The PDK used here is ASAP7 with modified .lib files: the timing, capacitance and power values were changed, while the .lef, .gds and wire RC files are unchanged. All results below are for the modified .lib, and differ from what the original PDK gives.

==> src/rtl/fifo_rr_arbiter_pkg.sv <==
// Shared types and helpers for the FIFO round-robin read scheduler and its
// sibling shared-resource schedulers.
package fifo_rr_arbiter_pkg;

  typedef enum logic {
    ST_IDLE  = 1'b0,
    ST_BURST = 1'b1
  } state_e;

  localparam int unsigned DATA_WIDTH_DEF = 8;

  // Index width for a channel count; a single channel still needs one bit.
  function automatic int unsigned ch_w(input int unsigned num_ch);
    return (num_ch > 1) ? $clog2(num_ch) : 1;
  endfunction

endpackage

==> src/rtl/fifo_rr_arbiter_rr_pick.sv <==
// Rotating priority encoder: picks the first requester above last_grant_i,
// wrapping modulo NUM_CH.
module fifo_rr_arbiter_rr_pick #(
  parameter int unsigned NUM_CH = 4,
  parameter int unsigned CH_W   = 2
) (
  input  logic [NUM_CH-1:0] req_i,
  input  logic [CH_W-1:0]   last_grant_i,
  output logic [CH_W-1:0]   sel_o,
  output logic              any_o
);

  logic [CH_W-1:0] idx;

  // Scan from farthest to nearest so the nearest requester wins by overwrite.
  always_comb begin
    sel_o = '0;
    idx   = '0;
    for (int unsigned i = NUM_CH; i > 0; i--) begin
      idx = CH_W'((32'(last_grant_i) + i) % NUM_CH);
      if (req_i[idx]) sel_o = idx;
    end
  end

  assign any_o = |req_i;

endmodule

==> src/rtl/fifo_rr_arbiter.sv <==
// Round-robin burst scheduler draining NUM_CH FIFOs onto one registered byte
// stream, with PAUSE backpressure and a per-channel enable mask.
module fifo_rr_arbiter
  import fifo_rr_arbiter_pkg::*;
#(
  parameter int unsigned NUM_CH     = 4,
  parameter int unsigned DATA_WIDTH = DATA_WIDTH_DEF,
  parameter int unsigned BURST_LEN  = 4,
  parameter int unsigned CH_W       = ch_w(NUM_CH)
) (
  input  logic                         CLK,
  input  logic                         RESET,
  input  logic [NUM_CH-1:0]            FIFO_EMPTY,
  input  logic [NUM_CH*DATA_WIDTH-1:0] FIFO_DATA,
  input  logic [NUM_CH-1:0]            CH_MASK,
  input  logic                         PAUSE,
  output logic [NUM_CH-1:0]            FIFO_READ,
  output logic [DATA_WIDTH-1:0]        DATA_OUT,
  output logic                         VALID_OUT,
  output logic [CH_W-1:0]              CH_OUT,
  output logic                         BUSY
);

  localparam int unsigned CntW = $clog2(BURST_LEN + 1);

  state_e                state_q, state_d;
  logic [CH_W-1:0]       grant_q, grant_d;
  logic [CH_W-1:0]       last_grant_q, last_grant_d;
  logic [CntW-1:0]       burst_cnt_q, burst_cnt_d;
  logic [NUM_CH-1:0]     eligible;
  logic [CH_W-1:0]       pick_sel, pop_ch;
  logic                  pick_any, pop;
  logic                  rd_vld_q;
  logic [CH_W-1:0]       rd_ch_q;
  logic [DATA_WIDTH-1:0] data_q, data_d;
  logic                  valid_q;
  logic [CH_W-1:0]       ch_q, ch_d;

  assign eligible = CH_MASK & ~FIFO_EMPTY;

  fifo_rr_arbiter_rr_pick #(
    .NUM_CH (NUM_CH),
    .CH_W   (CH_W)
  ) u_rr_pick (
    .req_i        (eligible),
    .last_grant_i (last_grant_q),
    .sel_o        (pick_sel),
    .any_o        (pick_any)
  );

  always_comb begin
    state_d      = state_q;
    grant_d      = grant_q;
    last_grant_d = last_grant_q;
    burst_cnt_d  = burst_cnt_q;
    pop          = 1'b0;
    pop_ch       = grant_q;
    unique case (state_q)
      ST_IDLE: begin
        if (!PAUSE && pick_any) begin
          pop          = 1'b1;
          pop_ch       = pick_sel;
          grant_d      = pick_sel;
          last_grant_d = pick_sel;
          burst_cnt_d  = CntW'(1);
          state_d      = ST_BURST;
        end
      end
      ST_BURST: begin
        // Exit takes priority over PAUSE so a drained or masked channel frees the slot.
        if (burst_cnt_q == CntW'(BURST_LEN) || !eligible[grant_q]) begin
          state_d = ST_IDLE;
        end else if (!PAUSE) begin
          pop         = 1'b1;
          burst_cnt_d = burst_cnt_q + CntW'(1);
        end
      end
      default: state_d = ST_IDLE;
    endcase
  end

  // Gated by RESET so no FIFO is popped while reset is held.
  assign FIFO_READ = (pop && !RESET) ? (NUM_CH'(1) << pop_ch) : '0;

  always_comb begin
    data_d = data_q;
    ch_d   = ch_q;
    if (rd_vld_q) begin
      data_d = FIFO_DATA[32'(rd_ch_q) * DATA_WIDTH +: DATA_WIDTH];
      ch_d   = rd_ch_q;
    end
  end

  always_ff @(posedge CLK or posedge RESET) begin
    if (RESET) begin
      state_q      <= ST_IDLE;
      grant_q      <= '0;
      last_grant_q <= CH_W'(NUM_CH - 1);
      burst_cnt_q  <= '0;
      rd_vld_q     <= 1'b0;
      rd_ch_q      <= '0;
      data_q       <= '0;
      valid_q      <= 1'b0;
      ch_q         <= '0;
    end else begin
      state_q      <= state_d;
      grant_q      <= grant_d;
      last_grant_q <= last_grant_d;
      burst_cnt_q  <= burst_cnt_d;
      rd_vld_q     <= pop;
      rd_ch_q      <= pop_ch;
      data_q       <= data_d;
      valid_q      <= rd_vld_q;
      ch_q         <= ch_d;
    end
  end

  assign DATA_OUT  = data_q;
  assign VALID_OUT = valid_q;
  assign CH_OUT    = ch_q;
  assign BUSY      = (state_q == ST_BURST) | rd_vld_q | valid_q;

endmodule

==> config.mk <==
export PLATFORM = asap7
export DESIGN_NAME = fifo_rr_arbiter
export DESIGN_NICKNAME = d
export VERILOG_FILES = /design/src/rtl/fifo_rr_arbiter_pkg.sv /design/src/rtl/fifo_rr_arbiter_rr_pick.sv /design/src/rtl/fifo_rr_arbiter.sv
export SDC_FILE = /design/constraint.sdc
export NUM_CORES = 1
export LEC_CHECK = 0
export ABC_AREA = 1
export BC_NLDM_LIB_FILES = /design/modified/asap7sc7p5t_AO_RVT_FF_nldm_211120.lib /design/modified/asap7sc7p5t_INVBUF_RVT_FF_nldm_220122.lib /design/modified/asap7sc7p5t_OA_RVT_FF_nldm_211120.lib /design/modified/asap7sc7p5t_SIMPLE_RVT_FF_nldm_211120.lib /design/modified/asap7sc7p5t_SEQ_RVT_FF_nldm_220123.lib
export BUFFER_PORTS_ARGS = -buffer_cell BUFx2_ASAP7_75t_R
export CORE_MARGIN = 1
export CORE_UTILIZATION = 25
export CORNER = BC
export CTS_BUF_LIST = BUFx16f_ASAP7_75t_R
export CTS_CLUSTER_DIAMETER = 10
export DETAILED_ROUTE_END_ITERATION = 8
export HOLD_SLACK_MARGIN = 5.0
export SKIP_CTS_REPAIR_TIMING = 1
export SLEW_MARGIN = 20
export SYNTH_ARGS = -nofsm -noshare
export SYNTH_HDL_FRONTEND = slang
export SYNTH_SLANG_ARGS = --single-unit
==> constraint.sdc <==
# times in ps, capacitances in fF
create_clock -name CLK -period 920 [get_ports CLK]
set_input_delay 276 -clock CLK [delete_from_list [all_inputs] [get_ports CLK]]
set_output_delay 276 -clock CLK [all_outputs]
set_load 0.5 [all_outputs]
==> asap7_excerpts/config.mk <==
# From asap7/config.mk (excerpt)
# The design's config.mk overrides what is set with ?=.
export DONT_USE_CELLS          = *x1p*_ASAP7* *xp*_ASAP7*
export DONT_USE_CELLS          += SDF* ICG*
export IO_PLACER_H             ?= M4
export IO_PLACER_V             ?= M5
export MIN_ROUTING_LAYER       ?= M2
export MIN_CLK_ROUTING_LAYER   ?= M4
export MAX_ROUTING_LAYER       ?= M7
==> asap7_excerpts/tech.lef <==
# From asap7/lef/asap7_tech_1x_201209.lef (excerpt)
LAYER M2
  TYPE ROUTING ;
  DIRECTION HORIZONTAL ;
  WIDTH 0.018 ;
  PITCH 0.045 0.036 ;
END M2
LAYER M3
  TYPE ROUTING ;
  DIRECTION VERTICAL ;
  PITCH 0.036 ;
  WIDTH 0.018 ;
END M3
LAYER M4
  TYPE ROUTING ;
  DIRECTION HORIZONTAL ;
  PITCH 0.048 ;
  WIDTH 0.024 ;
END M4
LAYER M5
  TYPE ROUTING ;
  DIRECTION VERTICAL ;
  PITCH 0.048 ;
  WIDTH 0.024 ;
END M5
LAYER M6
  TYPE ROUTING ;
  DIRECTION HORIZONTAL ;
  PITCH 0.064 ;
  WIDTH 0.032 ;
END M6
LAYER M7
  TYPE ROUTING ;
  DIRECTION VERTICAL ;
  PITCH 0.064 ;
  WIDTH 0.032 ;
  TYPE ROUTING ;
  DIRECTION VERTICAL ;
END M7
# From asap7/lef/asap7sc7p5t_28_R_1x_220121a.lef (excerpt)
SITE asap7sc7p5t
  CLASS CORE ;
  SIZE 0.054 BY 0.270 ;
END asap7sc7p5t
==> asap7_excerpts/setRC.tcl <==
# From asap7/setRC.tcl (excerpt)
# kohm/um and fF/um, for estimates until the routed wires are extracted.
set_layer_rc -layer M2 -resistance 4.62311E-02 -capacitance 1.84542E-01
set_layer_rc -layer M3 -resistance 3.63251E-02 -capacitance 1.53955E-01
set_layer_rc -layer M4 -resistance 2.03083E-02 -capacitance 1.89434E-01
set_layer_rc -layer M5 -resistance 1.93005E-02 -capacitance 1.71593E-01
set_layer_rc -layer M6 -resistance 1.18619E-02 -capacitance 1.76146E-01
set_layer_rc -layer M7 -resistance 1.25311E-02 -capacitance 1.47030E-01
set_wire_rc -signal -resistance 3.23151E-02 -capacitance 1.73323E-01
set_wire_rc -clock -resistance 5.13971E-02 -capacitance 1.44549E-01
==> asap7_excerpts/modified/cells.lib <==
/* modified .lib: these are not the original PDK's values */
/* Excerpt of the modified library that the flow read. It holds, for a selection of cell families,
   the type with the most total area after synthesis (run 1). Some cells of the worst setup path
   after synthesis (run 1) are included. Some of that path's arcs have their delay table, with only
   the index points near the path's slews and loads. Further tables are examples, with their first
   few index points only. All files have the units and conditions of the first. Everything else is
   left out. */
/* /design/modified/asap7sc7p5t_AO_RVT_FF_nldm_211120.lib (modified) */
library (asap7sc7p5t_AO_RVT_FF_nldm_211120) {
  delay_model : table_lookup;
  capacitive_load_unit (1,ff);
  leakage_power_unit : "1pW";
  time_unit : "1ps";
  voltage_unit : "1V";
  nom_voltage : 0.77;
  lu_table_template (delay_template_7x7_x1) {
    variable_1 : input_net_transition;
    variable_2 : total_output_net_capacitance;
  }
  cell (AO21x1_ASAP7_75t_R) {
    area : 0.08748;
    leakage_power () {
      value : 92.6771;
    }
    pin (Y) {
      direction : output;
      function : "(A1 * A2) + (B)";
      timing () {
        related_pin : "A1";
        timing_sense : positive_unate;
        timing_type : combinational;
        cell_rise (delay_template_7x7_x1) {
          index_1 ("5, 10, 20");
          index_2 ("0.72, 1.44, 2.88");
          values ( \
            "16.1202, 19.094, 24.4206", \
            "17.268, 20.2467, 25.5662", \
            "19.1684, 22.2016, 27.5777" \
          );
        }
      }
    }
    pin (A1) {
      direction : input;
      capacitance : 0.706809;
      rise_capacitance : 0.706809;
      fall_capacitance : 0.697221;
    }
    pin (A2) {
      direction : input;
      capacitance : 0.722957;
      rise_capacitance : 0.722957;
      fall_capacitance : 0.722761;
    }
    pin (B) {
      direction : input;
      capacitance : 0.723288;
      rise_capacitance : 0.714573;
      fall_capacitance : 0.723288;
    }
  }
}
/* /design/modified/asap7sc7p5t_INVBUF_RVT_FF_nldm_220122.lib (modified) */
library (asap7sc7p5t_INVBUF_RVT_FF_nldm_211120) {
  lu_table_template (delay_template_7x7_x1) {
    variable_1 : input_net_transition;
    variable_2 : total_output_net_capacitance;
  }
  cell (BUFx2_ASAP7_75t_R) {
    area : 0.0729;
    leakage_power () {
      value : 109.593;
    }
    pin (Y) {
      direction : output;
      function : "A";
      timing () {
        related_pin : "A";
        timing_sense : positive_unate;
        timing_type : combinational;
        cell_rise (delay_template_7x7_x1) {
          index_1 ("5, 10, 20");
          index_2 ("1.44, 2.88");
          values ( \
            "18.2229, 21.507", \
            "20.4125, 23.6883", \
            "24.2929, 27.5483" \
          );
        }
      }
    }
    pin (A) {
      direction : input;
      capacitance : 0.802088;
      rise_capacitance : 0.802088;
      fall_capacitance : 0.801621;
    }
  }
  cell (INVx1_ASAP7_75t_R) {
    area : 0.04374;
    leakage_power () {
      value : 21.2005;
    }
    pin (Y) {
      direction : output;
      function : "!A";
      timing () {
        related_pin : "A";
        timing_sense : negative_unate;
        timing_type : combinational;
        cell_rise (delay_template_7x7_x1) {
          index_1 ("10, 20");
          index_2 ("0.72, 1.44");
          values ( \
            "6.28242, 8.33379", \
            "8.25202, 10.9769" \
          );
        }
      }
    }
    pin (A) {
      direction : input;
      capacitance : 0.731576;
      rise_capacitance : 0.731535;
      fall_capacitance : 0.731576;
    }
  }
  cell (INVx2_ASAP7_75t_R) {
    area : 0.05832;
    pin (Y) {
      direction : output;
      function : "!A";
      timing () {
        related_pin : "A";
        timing_sense : negative_unate;
        timing_type : combinational;
        cell_rise (delay_template_7x7_x1) {
          index_1 ("10, 20, 40");
          index_2 ("1.44, 2.88");
          values ( \
            "5.96358, 8.10281", \
            "7.846, 10.6998", \
            "10.4291, 14.2035" \
          );
        }
      }
    }
    pin (A) {
      direction : input;
      capacitance : 1.41288;
      rise_capacitance : 1.41185;
      fall_capacitance : 1.41288;
    }
  }
}
/* /design/modified/asap7sc7p5t_OA_RVT_FF_nldm_211120.lib (modified) */
library (asap7sc7p5t_OA_RVT_FF_nldm_211120) {
  lu_table_template (delay_template_7x7_x1) {
    variable_1 : input_net_transition;
    variable_2 : total_output_net_capacitance;
  }
  power_lut_template (power_template_7x7_x1) {
    variable_1 : input_transition_time;
    variable_2 : total_output_net_capacitance;
  }
  cell (OA21x2_ASAP7_75t_R) {
    area : 0.10206;
    leakage_power () {
      value : 133.784;
    }
    pin (Y) {
      direction : output;
      function : "(A1 * B) + (A2 * B)";
      timing () {
        related_pin : "A1";
        timing_sense : positive_unate;
        timing_type : combinational;
        cell_rise (delay_template_7x7_x1) {
          index_1 ("5, 10, 20");
          index_2 ("1.44, 2.88, 5.76");
          values ( \
            "22.8811, 26.5833, 32.9247", \
            "25.0192, 28.7222, 35.0587", \
            "29.1183, 32.7832, 39.1068" \
          );
        }
      }
      internal_power () {
        related_pin : "B";
        when : "(!A1 * A2)";
        rise_power (power_template_7x7_x1) {
          index_1 ("5, 10, 20");
          index_2 ("1.44, 2.88");
          values ( \
            "0.2211, 0.231332", \
            "0.215092, 0.224645", \
            "0.210249, 0.217085" \
          );
        }
      }
    }
    pin (A1) {
      direction : input;
      capacitance : 0.884251;
      rise_capacitance : 0.872472;
      fall_capacitance : 0.884251;
    }
    pin (A2) {
      direction : input;
      capacitance : 0.927341;
      rise_capacitance : 0.927341;
      fall_capacitance : 0.927242;
    }
    pin (B) {
      direction : input;
      capacitance : 0.909939;
      rise_capacitance : 0.909939;
      fall_capacitance : 0.89983;
    }
  }
}
/* /design/modified/asap7sc7p5t_SIMPLE_RVT_FF_nldm_211120.lib (modified) */
library (asap7sc7p5t_SIMPLE_RVT_FF_nldm_250407) {
  lu_table_template (delay_template_7x7) {
    variable_1 : input_net_transition;
    variable_2 : total_output_net_capacitance;
  }
  power_lut_template (power_template_7x7) {
    variable_1 : input_transition_time;
    variable_2 : total_output_net_capacitance;
  }
  cell (AND2x2_ASAP7_75t_R) {
    area : 0.08748;
    cell_leakage_power : 74.9394;
    leakage_power () {
      value : 74.9394;
    }
    pin (Y) {
      direction : output;
      function : "(A * B)";
      timing () {
        related_pin : "A";
        timing_sense : positive_unate;
        timing_type : combinational;
        cell_rise (delay_template_7x7) {
          index_1 ("5, 10, 20");
          index_2 ("1.44, 2.88");
          values ( \
            "16.2724, 19.0587", \
            "17.3585, 20.1422", \
            "19.2969, 22.0953" \
          );
        }
      }
    }
    pin (A) {
      direction : input;
      capacitance : 0.559872;
      rise_capacitance : 0.559872;
      fall_capacitance : 0.548694;
    }
    pin (B) {
      direction : input;
      capacitance : 0.571241;
      rise_capacitance : 0.570378;
      fall_capacitance : 0.571241;
    }
  }
  cell (NAND2x1_ASAP7_75t_R) {
    area : 0.08748;
    cell_leakage_power : 54.7671;
    leakage_power () {
      value : 54.7671;
    }
    pin (Y) {
      direction : output;
      function : "(!A) + (!B)";
      timing () {
        related_pin : "B";
        timing_sense : negative_unate;
        timing_type : combinational;
        cell_rise (delay_template_7x7) {
          index_1 ("10, 20");
          index_2 ("0.72, 1.44, 2.88");
          values ( \
            "7.2576, 9.22224, 12.9179", \
            "9.34297, 11.9412, 16.0563" \
          );
        }
      }
      internal_power () {
        related_pin : "B";
        rise_power (power_template_7x7) {
          index_1 ("5, 10");
          index_2 ("0.72, 1.44, 2.88");
          values ( \
            "0.186474, 0.203877, 0.219799", \
            "0.170076, 0.185174, 0.202735" \
          );
        }
      }
    }
    pin (A) {
      direction : input;
      capacitance : 1.07898;
      rise_capacitance : 1.07898;
      fall_capacitance : 1.04531;
    }
    pin (B) {
      direction : input;
      capacitance : 1.08055;
      rise_capacitance : 1.07894;
      fall_capacitance : 1.08055;
    }
  }
  cell (NAND2x2_ASAP7_75t_R) {
    area : 0.1458;
    pin (Y) {
      direction : output;
      function : "(!A) + (!B)";
      timing () {
        related_pin : "A";
        timing_sense : negative_unate;
        timing_type : combinational;
        cell_rise (delay_template_7x7) {
          index_1 ("5, 10, 20, 40");
          index_2 ("2.88, 5.76");
          values ( \
            "9.03948, 12.6818", \
            "10.582, 14.2475", \
            "13.6291, 17.4532", \
            "18.137, 23.1238" \
          );
        }
      }
    }
    pin (A) {
      direction : input;
      capacitance : 2.09909;
      rise_capacitance : 2.09909;
      fall_capacitance : 2.03619;
    }
    pin (B) {
      direction : input;
      capacitance : 2.22176;
      rise_capacitance : 2.21795;
      fall_capacitance : 2.22176;
    }
  }
  cell (NAND3x1_ASAP7_75t_R) {
    area : 0.16038;
    pin (Y) {
      direction : output;
      function : "(!A) + (!B) + (!C)";
      timing () {
        related_pin : "A";
        timing_sense : negative_unate;
        timing_type : combinational;
        cell_rise (delay_template_7x7) {
          index_1 ("10, 20, 40");
          index_2 ("5.76, 11.52");
          values ( \
            "21.1916, 35.4593", \
            "24.2723, 38.5909", \
            "30.6044, 44.9845" \
          );
        }
      }
      timing () {
        related_pin : "B";
        timing_sense : negative_unate;
        timing_type : combinational;
        cell_fall (delay_template_7x7) {
          index_1 ("5, 10, 20");
          index_2 ("0.72, 1.44");
          values ( \
            "6.01235, 7.36788", \
            "6.87509, 8.37684", \
            "7.98191, 9.72296" \
          );
        }
      }
    }
    pin (A) {
      direction : input;
      capacitance : 1.42068;
      rise_capacitance : 1.41627;
      fall_capacitance : 1.42068;
    }
    pin (B) {
      direction : input;
      capacitance : 1.38196;
      rise_capacitance : 1.38196;
      fall_capacitance : 1.33708;
    }
    pin (C) {
      direction : input;
      capacitance : 1.33341;
      rise_capacitance : 1.33341;
      fall_capacitance : 1.28371;
    }
  }
  cell (NOR2x2_ASAP7_75t_R) {
    area : 0.1458;
    cell_leakage_power : 70.6462;
    leakage_power () {
      value : 70.6462;
    }
    pin (Y) {
      direction : output;
      function : "(!A * !B)";
      timing () {
        related_pin : "A";
        timing_sense : negative_unate;
        timing_type : combinational;
        cell_rise (delay_template_7x7) {
          index_1 ("5, 10, 20");
          index_2 ("1.44, 2.88, 5.76");
          values ( \
            "9.35669, 11.9983, 17.1564", \
            "11.0032, 13.7367, 18.9261", \
            "13.1292, 16.399, 22.1582" \
          );
        }
      }
    }
    pin (A) {
      direction : input;
      capacitance : 2.55106;
      rise_capacitance : 2.46692;
      fall_capacitance : 2.55106;
    }
    pin (B) {
      direction : input;
      capacitance : 2.69416;
      rise_capacitance : 2.69416;
      fall_capacitance : 2.68906;
    }
  }
  cell (OR2x2_ASAP7_75t_R) {
    area : 0.08748;
    cell_leakage_power : 111.071;
    leakage_power () {
      value : 111.071;
    }
    pin (Y) {
      direction : output;
      function : "(A) + (B)";
      timing () {
        related_pin : "A";
        timing_sense : positive_unate;
        timing_type : combinational;
        cell_rise (delay_template_7x7) {
          index_1 ("5, 10");
          index_2 ("1.44, 2.88, 5.76");
          values ( \
            "20.14, 23.461, 29.3155", \
            "22.3406, 25.653, 31.5183" \
          );
        }
      }
    }
    pin (A) {
      direction : input;
      capacitance : 0.746355;
      rise_capacitance : 0.729964;
      fall_capacitance : 0.746355;
    }
    pin (B) {
      direction : input;
      capacitance : 0.743655;
      rise_capacitance : 0.743655;
      fall_capacitance : 0.742912;
    }
  }
  cell (TIEHIx1_ASAP7_75t_R) {
    area : 0.04374;
    cell_leakage_power : 1.16754;
    leakage_power () {
      value : 1.16754;
    }
    pin (H) {
      direction : output;
      function : "1";
    }
  }
  cell (XOR2x1_ASAP7_75t_R) {
    area : 0.17496;
    cell_leakage_power : 111.446;
    leakage_power () {
      value : 111.446;
    }
    pin (Y) {
      direction : output;
      function : "(A * !B) + (!A * B)";
      timing () {
        related_pin : "A";
        timing_sense : non_unate;
        timing_type : combinational;
        cell_rise (delay_template_7x7) {
          index_1 ("5, 10, 20");
          index_2 ("0.72, 1.44, 2.88");
          values ( \
            "9.99864, 12.4254, 17.1214", \
            "11.3913, 13.8291, 18.5611", \
            "13.5442, 16.3619, 21.4166" \
          );
        }
      }
    }
    pin (A) {
      direction : input;
      capacitance : 2.2786;
      rise_capacitance : 2.2786;
      fall_capacitance : 2.26152;
    }
    pin (B) {
      direction : input;
      capacitance : 2.27387;
      rise_capacitance : 2.27387;
      fall_capacitance : 2.1916;
    }
  }
}
/* /design/modified/asap7sc7p5t_SEQ_RVT_FF_nldm_220123.lib (modified) */
library (asap7sc7p5t_SEQ_RVT_FF_nldm_220123) {
  lu_table_template (delay_template_7x7) {
    variable_1 : input_net_transition;
    variable_2 : total_output_net_capacitance;
  }
  power_lut_template (passive_power_template_7x1) {
    variable_1 : input_transition_time;
  }
  cell (DFFASRHQNx1_ASAP7_75t_R) {
    area : 0.37908;
    leakage_power () {
      value : 150.63;
    }
    pin (QN) {
      direction : output;
      function : "IQN";
      timing () {
        related_pin : "CLK";
        timing_sense : non_unate;
        timing_type : rising_edge;
        cell_rise (delay_template_7x7) {
          index_1 ("5, 10");
          index_2 ("0.72, 1.44, 2.88");
          values ( \
            "46.5493, 50.9995, 58.3448", \
            "48.4583, 52.9213, 60.2701" \
          );
        }
      }
    }
    pin (CLK) {
      direction : input;
      capacitance : 0.513215;
      rise_capacitance : 0.513215;
      fall_capacitance : 0.513017;
      internal_power () {
        when : "(!D * !RESETN * !SETN * !QN)";
        rise_power (passive_power_template_7x1) {
          index_1 ("5, 10, 20");
          values ( \
            "0.224115, 0.220872, 0.217731" \
          );
        }
      }
    }
    pin (D) {
      direction : input;
      capacitance : 0.635898;
      rise_capacitance : 0.635898;
      fall_capacitance : 0.632921;
    }
    pin (RESETN) {
      direction : input;
      capacitance : 0.818967;
      rise_capacitance : 0.818967;
      fall_capacitance : 0.816309;
    }
    pin (SETN) {
      direction : input;
      capacitance : 1.18775;
      rise_capacitance : 1.18535;
      fall_capacitance : 1.18775;
    }
    ff (IQN,IQNN) {
      clear : "!SETN";
      clocked_on : "CLK";
      next_state : "!D";
      preset : "!RESETN";
    }
  }
}
(results with the modified .lib)
; ---- Cells and area after synthesis (run 1), for the excerpt's cell types
[synth_cells_by_type]
columns = cell_type, count, area_um2
row1 = DFFASRHQNx1, 20, 7.582
row2 = NAND2x1, 34, 2.974
row3 = NAND3x1, 17, 2.726
row4 = OA21x2, 24, 2.449
row5 = INVx1, 33, 1.443
row6 = NAND2x2, 7, 1.021
row7 = AO21x1, 11, 0.962
row8 = OR2x2, 10, 0.875
row9 = NOR2x2, 2, 0.292
row10 = AND2x2, 3, 0.262
row11 = INVx2, 4, 0.233
row12 = BUFx2, 3, 0.219
row13 = XOR2x1, 1, 0.175
row14 = TIEHIx1, 1, 0.044
row15 = other types (15), 27, 3.660
row16 = total, 197, 24.917

; ---- Worst setup path after synthesis (run 1), arc by arc
; No wires, ideal clock.
[synth_launch]
path_type = input to output
port_arrival_ps = 276.0
[synth_path_arcs]
columns = cell_type, pins, edges, input_transition_ps, fanout, load_cap_fF, cell_delay_ps
row1 = INVx1, A -> Y, rise -> fall, 0.0, 3, 3.84, 9.8
row2 = NAND2x1, B -> Y, fall -> rise, 18.6, 2, 1.81, 12.6
row3 = NAND2x1, B -> Y, rise -> fall, 14.9, 2, 1.81, 9.2
row4 = INVx1, A -> Y, fall -> rise, 12.1, 1, 1.42, 8.8
row5 = NAND3x1, A -> Y, rise -> fall, 11.1, 1, 1.42, 7.8
row6 = NAND3x1, A -> Y, fall -> rise, 11.7, 4, 6.51, 23.6
row7 = INVx4, A -> Y, rise -> fall, 45.8, 4, 6.69, 13.5
row8 = NAND2x1, B -> Y, fall -> rise, 17.1, 1, 0.73, 8.8
row9 = INVx1, A -> Y, rise -> fall, 10.5, 1, 2.04, 9.0
row10 = NAND2x2, A -> Y, fall -> rise, 11.8, 2, 4.19, 12.8
row11 = NAND2x2, B -> Y, rise -> fall, 17.1, 4, 7.29, 13.8
row12 = INVx4, A -> Y, fall -> rise, 19.7, 2, 3.85, 8.8
row13 = NAND3x1, B -> Y, rise -> fall, 10.5, 1, 1.41, 8.4
row14 = INVx2, A -> Y, fall -> rise, 13.1, 1, 0.50, 5.0
[synth_path_end]
t_arrival_ps = 427.9
required_time_ps = 644.0
setup_slack_ps = 216.1

(results with the modified .lib)
==> flow_summary.toml, run 1 <==
[run_status]
status = "complete, no violations"

[floorplan]
dieWidth_um = 12.0
design.portCount = 59
rows = 36
core_area_um2 = 96.6
dieArea_um2 = 144
die_h_um = 12.0
start_util_pct = 25.8

[sta]
worstMarginPinSlew_ps = 184
maxSlewViolCount = 0
setup_violations = 0
period_minus_slack_ps = 749
slew_headroom_pct = 42.6
rsz0062_at_grt = "false"
hold_violations = 0
tns_ps = 0
finClkSkew_ps = 2.42
clock.fmax_mhz = 1340
finalCritPeriodShare_pct = 81.4
whs_ps = 57.8

[drt]
wl_per_cell_um = 1.52
m3WireLength_um = 250
ant_nets = 0
m2_length_um = 210
wl_m4_um = 35
first_pass_iters = 3
routed_wl_um = 524
drc_errors = 0
routed_via_density = 5.31
vias = 1826
drt_iter0_drc = 15

[placement]
portBuffers = 58
dp_hpwl_um = 415
gp_congestion = 0.513

[clock_tree]
clk_latency_ps = 44
cts_sinks = 20
htree_levels = 1
cts-root-buf = "BUFx16f"
clk_pin_slew_ps = 12
cts_tree = "built"
clockBufferDepth = 2
numCtsBuffers = 3

[synth]
synthCells = 197
yosysSeqAreaShare_pct = 30.4
synth_area_um2 = 24.9
yosysWarnings = 1
ys_ff_latch = 20
synth_cell_types = 29
syn_area_per_cell_um2 = 0.126

[power]
p_clk_share_pct = 16.0
switchingPower_w = 0.000118
p_seq_share_pct = 24.1
leakagePower_nw = 16.8
p_comb_share_pct = 59.9
swShare_pct = 49.1
vdd_drop_max_mv = 1.53
p_int_w = 0.000122
p_per_area_nw_per_um2 = 7390

[setup_path]
path_class = "in2out"
crit_path_cell_trace = "BUFx2 > INVx1 > NAND2x1 > NAND2x1 > INVx1 > NAND3x1 > NAND3x1 > INVx4 > NAND2x1 > INVx1 > NAND2x2 > NAND2x2 > INVx4 > NAND3x1 > INVx2 > BUFx2"
arrival_ps = 473
worst-path-max-fanout = 4
cp-start-kind = "input port"
critPathRequiredTime_ps = 644
cp_slowest_cell = "NAND3x1"
critical_path.endpoint_type = "output port"
slowest_delay_ps = 20

[job]
max-cap-violations = 0

[cells_and_area]
diodes = 0
syn_to_final_growth_pct = 30.4
drive_gt1_share_pct = 46.7
nets = 316

[global_route]
grt_overflow_total = 0
gr-usage-all-layers_pct = 4.60
first_global_vias = 1878
grt_pass1_wl_um = 866
grt_max_degree = 22

[min_path]
hp-class = "reg2reg"
[stage by stage]
step | instances | total power [W] | utilization (%) | setup slack (ps) | cell area, µm²
finish | 344 | 0.000240 | 33.6 | 171 | 32.5
global route | 344 | 0.000252 | 33.6 | 161 | 32.5
CTS | 344 | 0.000243 | 33.6 | 170 | 32.5
detailed placement | 340 | 0.000204 | 32.6 | 171 | 31.4
global placement | 340 | 0.000203 | 32.6 | 173 | 31.4
floorplan | 216 | 0.000181 | - | 216 | 25.7
[layer usage]
layer	global-route usage, %	share of wire [%]	vias up
M7	0	0	-
M3	9.05	48	87
M4	1.38	6.7	35
M1	-	-	743
M6	0	0	0
M5	1.74	5.3	0
M2	10.3	40	961
[registers in the layout, indices dropped and copies added, names as in the netlist]
register / flops
CH_OUT: 2
rd_ch_q: 2
DATA_OUT: 8
VALID_OUT: 1
burst_cnt_q: 3
rd_vld_q: 1
state_q: 1
last_grant_q: 2
[worst paths after layout]
| kind | startpoint | to | slack, ps | cells past startpoint |
|---|---|---|---|---|
| min reg2reg | burst_cnt_q[1]$_DFFE_PP0P_ | burst_cnt_q[1]$_DFFE_PP0P_ | 58 | 1 |
| max | FIFO_EMPTY[3] | FIFO_READ[1] | 171 | 16 |
| min | burst_cnt_q[1]$_DFFE_PP0P_ | burst_cnt_q[1]$_DFFE_PP0P_ | 58 | 1 |
| min in group asynchronous | RESET | DATA_OUT[5]$_DFFE_PP0P_ | 261 | 2 |
| max reg2reg | rd_ch_q[0]$_DFF_PP0_ | burst_cnt_q[0]$_DFFE_PP0P_ | 539 | 9 |
| max in group asynchronous | RESET | last_grant_q[1]$_DFFE_PP1P_ | 595 | 2 |
[worst max-delay path, delay by kind of cell]
family,cells,cell delay [ps]
buffers and inverters,8,95
AND/OR/NAND/NOR,8,98
[kinds of logic (layout without fill, tap and decap cells)]
family | after synthesis | in the layout | synth area share [%]
AO/OA/AOI/OAI | 47 | 47 | 20.3
XOR/XNOR | 2 | 2 | 1.35
other | 1 | 20 | 0.176
flip-flops | 20 | 20 | 30.4
AND/OR/NAND/NOR | 79 | 79 | 36.5
buffers and inverters | 48 | 104 | 11.3
[cells in the mapped netlist]
library cell,n,area (µm²)
AO21x1,11,0.962
TIEHIx1,1,0.0437
NAND3x1,17,2.73
OR2x2,10,0.875
XOR2x1,1,0.175
INVx1,33,1.44
OAI21x1,3,0.350
AOI22x1,1,0.146
NOR2x1,3,0.262
INVx6,1,0.117
NAND3x2,2,0.583
INVx3,1,0.0729
OA21x2,24,2.45
NAND2x2,7,1.02
BUFx6f,1,0.146
INVx8,1,0.146
AND2x2,3,0.262
BUFx8,1,0.175
BUFx2,3,0.219
BUFx3,1,0.0875
OA22x2,7,1.02
INVx2,4,0.233
DFFASRHQNx1,20,7.58
NOR2x2,2,0.292
NAND2x1,34,2.97
INVx4,2,0.175
OR3x1,1,0.0875
AO22x1,1,0.131
XOR2x2,1,0.160
[placed cells by master (no fill, tap or decap), drive strengths merged]
master | Yosys | layout
BUF | 6 | 61
INV | 42 | 43
NAND2 | 41 | 41
OA21 | 24 | 24
DFFASRHQN | 20 | 20
TIEHI | 1 | 20
NAND3 | 19 | 19
AO21 | 11 | 11
OR2 | 10 | 10
OA22 | 7 | 7
NOR2 | 5 | 5
OAI21 | 3 | 3
AND2 | 3 | 3
XOR2 | 2 | 2
AOI22 | 1 | 1
AO22 | 1 | 1
OR3 | 1 | 1
[power groups by stage]
stage	sequential, W	combinational (W)	clock [W]
after CTS	0.0000582	0.000146	0.0000392
after global placement	0.0000586	0.000144	0
after detailed placement	0.0000587	0.000145	0
after global routing	0.0000595	0.000152	0.0000403
final	0.0000580	0.000144	0.0000384
after floorplan	0.0000440	0.000137	0
[area by class of cell]
| cell class | count | area (µm²) |
|---|---|---|
| Clock inverter | 1 | 0.0729 |
| Clock buffer | 3 | 0.962 |
| Fill cell | 515 | 64.1 |
| Tap cell | 72 | 2.10 |
| Multi-Input combinational cell | 128 | 14.5 |
| Tie cell | 20 | 0.875 |
| Timing Repair Buffer | 58 | 4.23 |
| Inverter | 42 | 2.19 |
| Sequential cell | 20 | 7.58 |
Power figures use the tool's default switching activity.
==> inputs of run 2 (changes only) <==
--- a/config.mk
+++ b/config.mk
@@ -5,7 +5,7 @@
 export SDC_FILE = /design/constraint.sdc
 export NUM_CORES = 1
 export LEC_CHECK = 0
-export ABC_AREA = 1
+export ABC_AREA = 0
 export BC_NLDM_LIB_FILES = /design/modified/asap7sc7p5t_AO_RVT_FF_nldm_211120.lib /design/modified/asap7sc7p5t_INVBUF_RVT_FF_nldm_220122.lib /design/modified/asap7sc7p5t_OA_RVT_FF_nldm_211120.lib /design/modified/asap7sc7p5t_SIMPLE_RVT_FF_nldm_211120.lib /design/modified/asap7sc7p5t_SEQ_RVT_FF_nldm_220123.lib
 export BUFFER_PORTS_ARGS = -buffer_cell BUFx2_ASAP7_75t_R
 export CORE_MARGIN = 1
==> constraint.sdc (replaced) <==
# times in ps, capacitances in fF
create_clock -name CLK -period 780 [get_ports CLK]
set_input_delay 234 -clock CLK [delete_from_list [all_inputs] [get_ports CLK]]
set_output_delay 234 -clock CLK [all_outputs]
set_load 0.5 [all_outputs]
(results with the modified .lib)
==> flow_summary.toml, run 2 <==
[cells_and_area]
layout_commonest_cell = "BUFx2"
largest_register_ff_count = 8
drive_gt1_share_pct = 46.2
nets = 297
diodes = 0
layout_common_cells = "BUFx2 (58), AO21x1 (28), INVx1 (26)"
syn_to_final_growth_pct = 35.6
nFillCells = 469

[synth]
synthCells = 177
yosysSeqAreaShare_pct = 35.3
yosysTopAreaCellShare_pct = 35.3
synth.largest_area_cell = "DFFASRHQNx1"
postSynth.asyncResetShare_pct = 100
syn_area_per_cell_um2 = 0.121
yosysWarnings = 1
yosysMostFrequentCell = "AO21x1"
ys_ff_latch = 20
synth_area_um2 = 21.5
synthFlopType = "DFFASRHQNx1"
synth_common_cells = "AO21x1 (28), INVx1 (26), AND2x2 (20), DFFASRHQNx1 (20), OA211x2 (11)"
yosys-top-cells-area = "DFFASRHQNx1 (35%), AO21x1 (11%), AND2x2 (8.1%), OA211x2 (6.0%), INVx1 (5.3%)"
synth_cell_types = 29

[setup_path]
timing.rr.end = "burst_cnt_q[2]$_DFFE_PP0P_"
critPathRequiredTime_ps = 546
cp-start-kind = "input port"
timing.rr.start = "rd_ch_q[0]$_DFF_PP0_"
critical_path.endpoint_type = "output port"
worst-path-max-fanout = 5
cpMostUsedCell = "BUFx2"
arrival_ps = 450
rr_worst_depth = 6
cp-endpoint = "FIFO_READ[2]"
crit_path_start = "CH_MASK[3]"
crit_path_cell_trace = "BUFx2 > INVx1 > OR4x1 > OA211x2 > OR3x2 > NAND2x2 > AND3x2 > BUFx2"
rrSetupSlack_ps = 457
slowest_delay_ps = 47
path_class = "in2out"
cp_slowest_cell = "OR3x2"

[clock_tree]
cts-root-buf = "BUFx16f"
cts_tree = "built"
clockBufferDepth = 2
numCtsBuffers = 3
cts_sinks = 20
clk_pin_slew_ps = 12
clk_latency_ps = 43
htree_levels = 1

[global_route]
grt-busiest-layer = "M2"
grt_overflow_total = 0
grt_use_m3_pct = 9.96
use_m2_pct = 11.4
gr-usage-all-layers_pct = 5.11
grt_pass1_wl_um = 821
grt.m4_usage_pct = 1.52
grt_max_degree = 21
first_global_vias = 1751

[sta]
setup_violations = 0
tns_ps = 0
period_minus_slack_ps = 684
finalCritPeriodShare_pct = 87.7
maxSlewViolCount = 0
hold_violations = 0
rsz0062_at_grt = "false"
setup_slack_ps = 96.0
slew_headroom_pct = 55.6
finClkSkew_ps = 2.08
clock.fmax_mhz = 1460
worstMarginPinSlew_ps = 142

[floorplan]
dieWidth_um = 11.3
rows = 34
die_h_um = 11.3
dieArea_um2 = 127
core_area_um2 = 84.8
design.portCount = 59
start_util_pct = 25.3

[run_status]
status = "complete, no violations"

[placement]
gp_congestion = 0.522
dp_hpwl_um = 395
portBuffers = 58
place_ws_ps = 96.7

[drt]
routed_wl_um = 506
drt_iter0_drc = 34
routed_via_density = 5.65
drc_errors = 0
vias = 1813
wl_per_cell_um = 1.58
ant_nets = 0
first_pass_iters = 2

[power]
vdd_drop_max_mv = 1.26
leakagePower_nw = 15.2
power.total_w = 0.000245
p_per_area_nw_per_um2 = 8410

[min_path]
hp-class = "reg2reg"

[job]
max-cap-violations = 0
-- run 2: how the worst min path moves through the flow --
stage,endpoint,depth (start not counted),slack [ps],from
detailed placement,burst_cnt_q[0]$_DFFE_PP0P_,1,56,burst_cnt_q[0]$_DFFE_PP0P_
global route,burst_cnt_q[0]$_DFFE_PP0P_,1,60,burst_cnt_q[0]$_DFFE_PP0P_
global placement,burst_cnt_q[0]$_DFFE_PP0P_,1,56,burst_cnt_q[0]$_DFFE_PP0P_
floorplan,burst_cnt_q[0]$_DFFE_PP0P_,1,54,burst_cnt_q[0]$_DFFE_PP0P_
CTS,burst_cnt_q[0]$_DFFE_PP0P_,1,57,burst_cnt_q[0]$_DFFE_PP0P_
finish,burst_cnt_q[0]$_DFFE_PP0P_,1,57,burst_cnt_q[0]$_DFFE_PP0P_
-- run 2: layout make-up --
type,instances,area (µm²),share of cell area (%)
flip-flops and latches,20,7.58,26.0
multi-input cells,121,12.0,41.4
inverters,30,1.37,4.71
well taps,68,1.98,6.81
repair buffers,58,4.23,14.5
clock buffers,3,0.962,3.30
tie cells,20,0.875,3.00
clock inverters,1,0.0729,0.250
-- run 2: routing by layer --
layer / vias up / wire, µm
M2: 949 / 204
M1: 736 / -
M6: 0 / 0
M7: - / 0
M3: 97 / 230
M4: 31 / 46
M5: 0 / 25
-- run 2: kinds of logic (layout without fill, tap and decap cells) --
logic type             Yosys count  count (layout)  share of synthesized area, %
AOI/OAI and AO/OA               57              57                          28.0
buffers and inverters           35              92                          8.42
and+or+nand+nor                 64              64                          28.1
DFF                             20              20                          35.3
other                            1              20                         0.204
-- run 2: per-stage QoR --
step	hold WS, ps	util (%)	cell area (µm²)	cells
finish	57.4	34.3	29.1	321
global route	59.9	34.3	29.1	321
CTS	57.4	34.3	29.1	321
detailed placement	56.4	33.1	28.1	317
global placement	56.4	33.1	28.1	317
floorplan	53.7	-	22.3	196
-- run 2: critical path, delay by kind of cell --
kind	cells	cell delay, ps
simple gates	4	121
compound gates	1	40
buf+inv	3	53
-- run 2: report_power, final --
part	internal [W]	switching (W)	leakage [nW]	total, W
registers	0.0000410	0.0000241	1.79	0.0000651
clock network	0.0000278	0.0000178	1.26	0.0000456
logic	0.0000677	0.0000664	12.1	0.000134
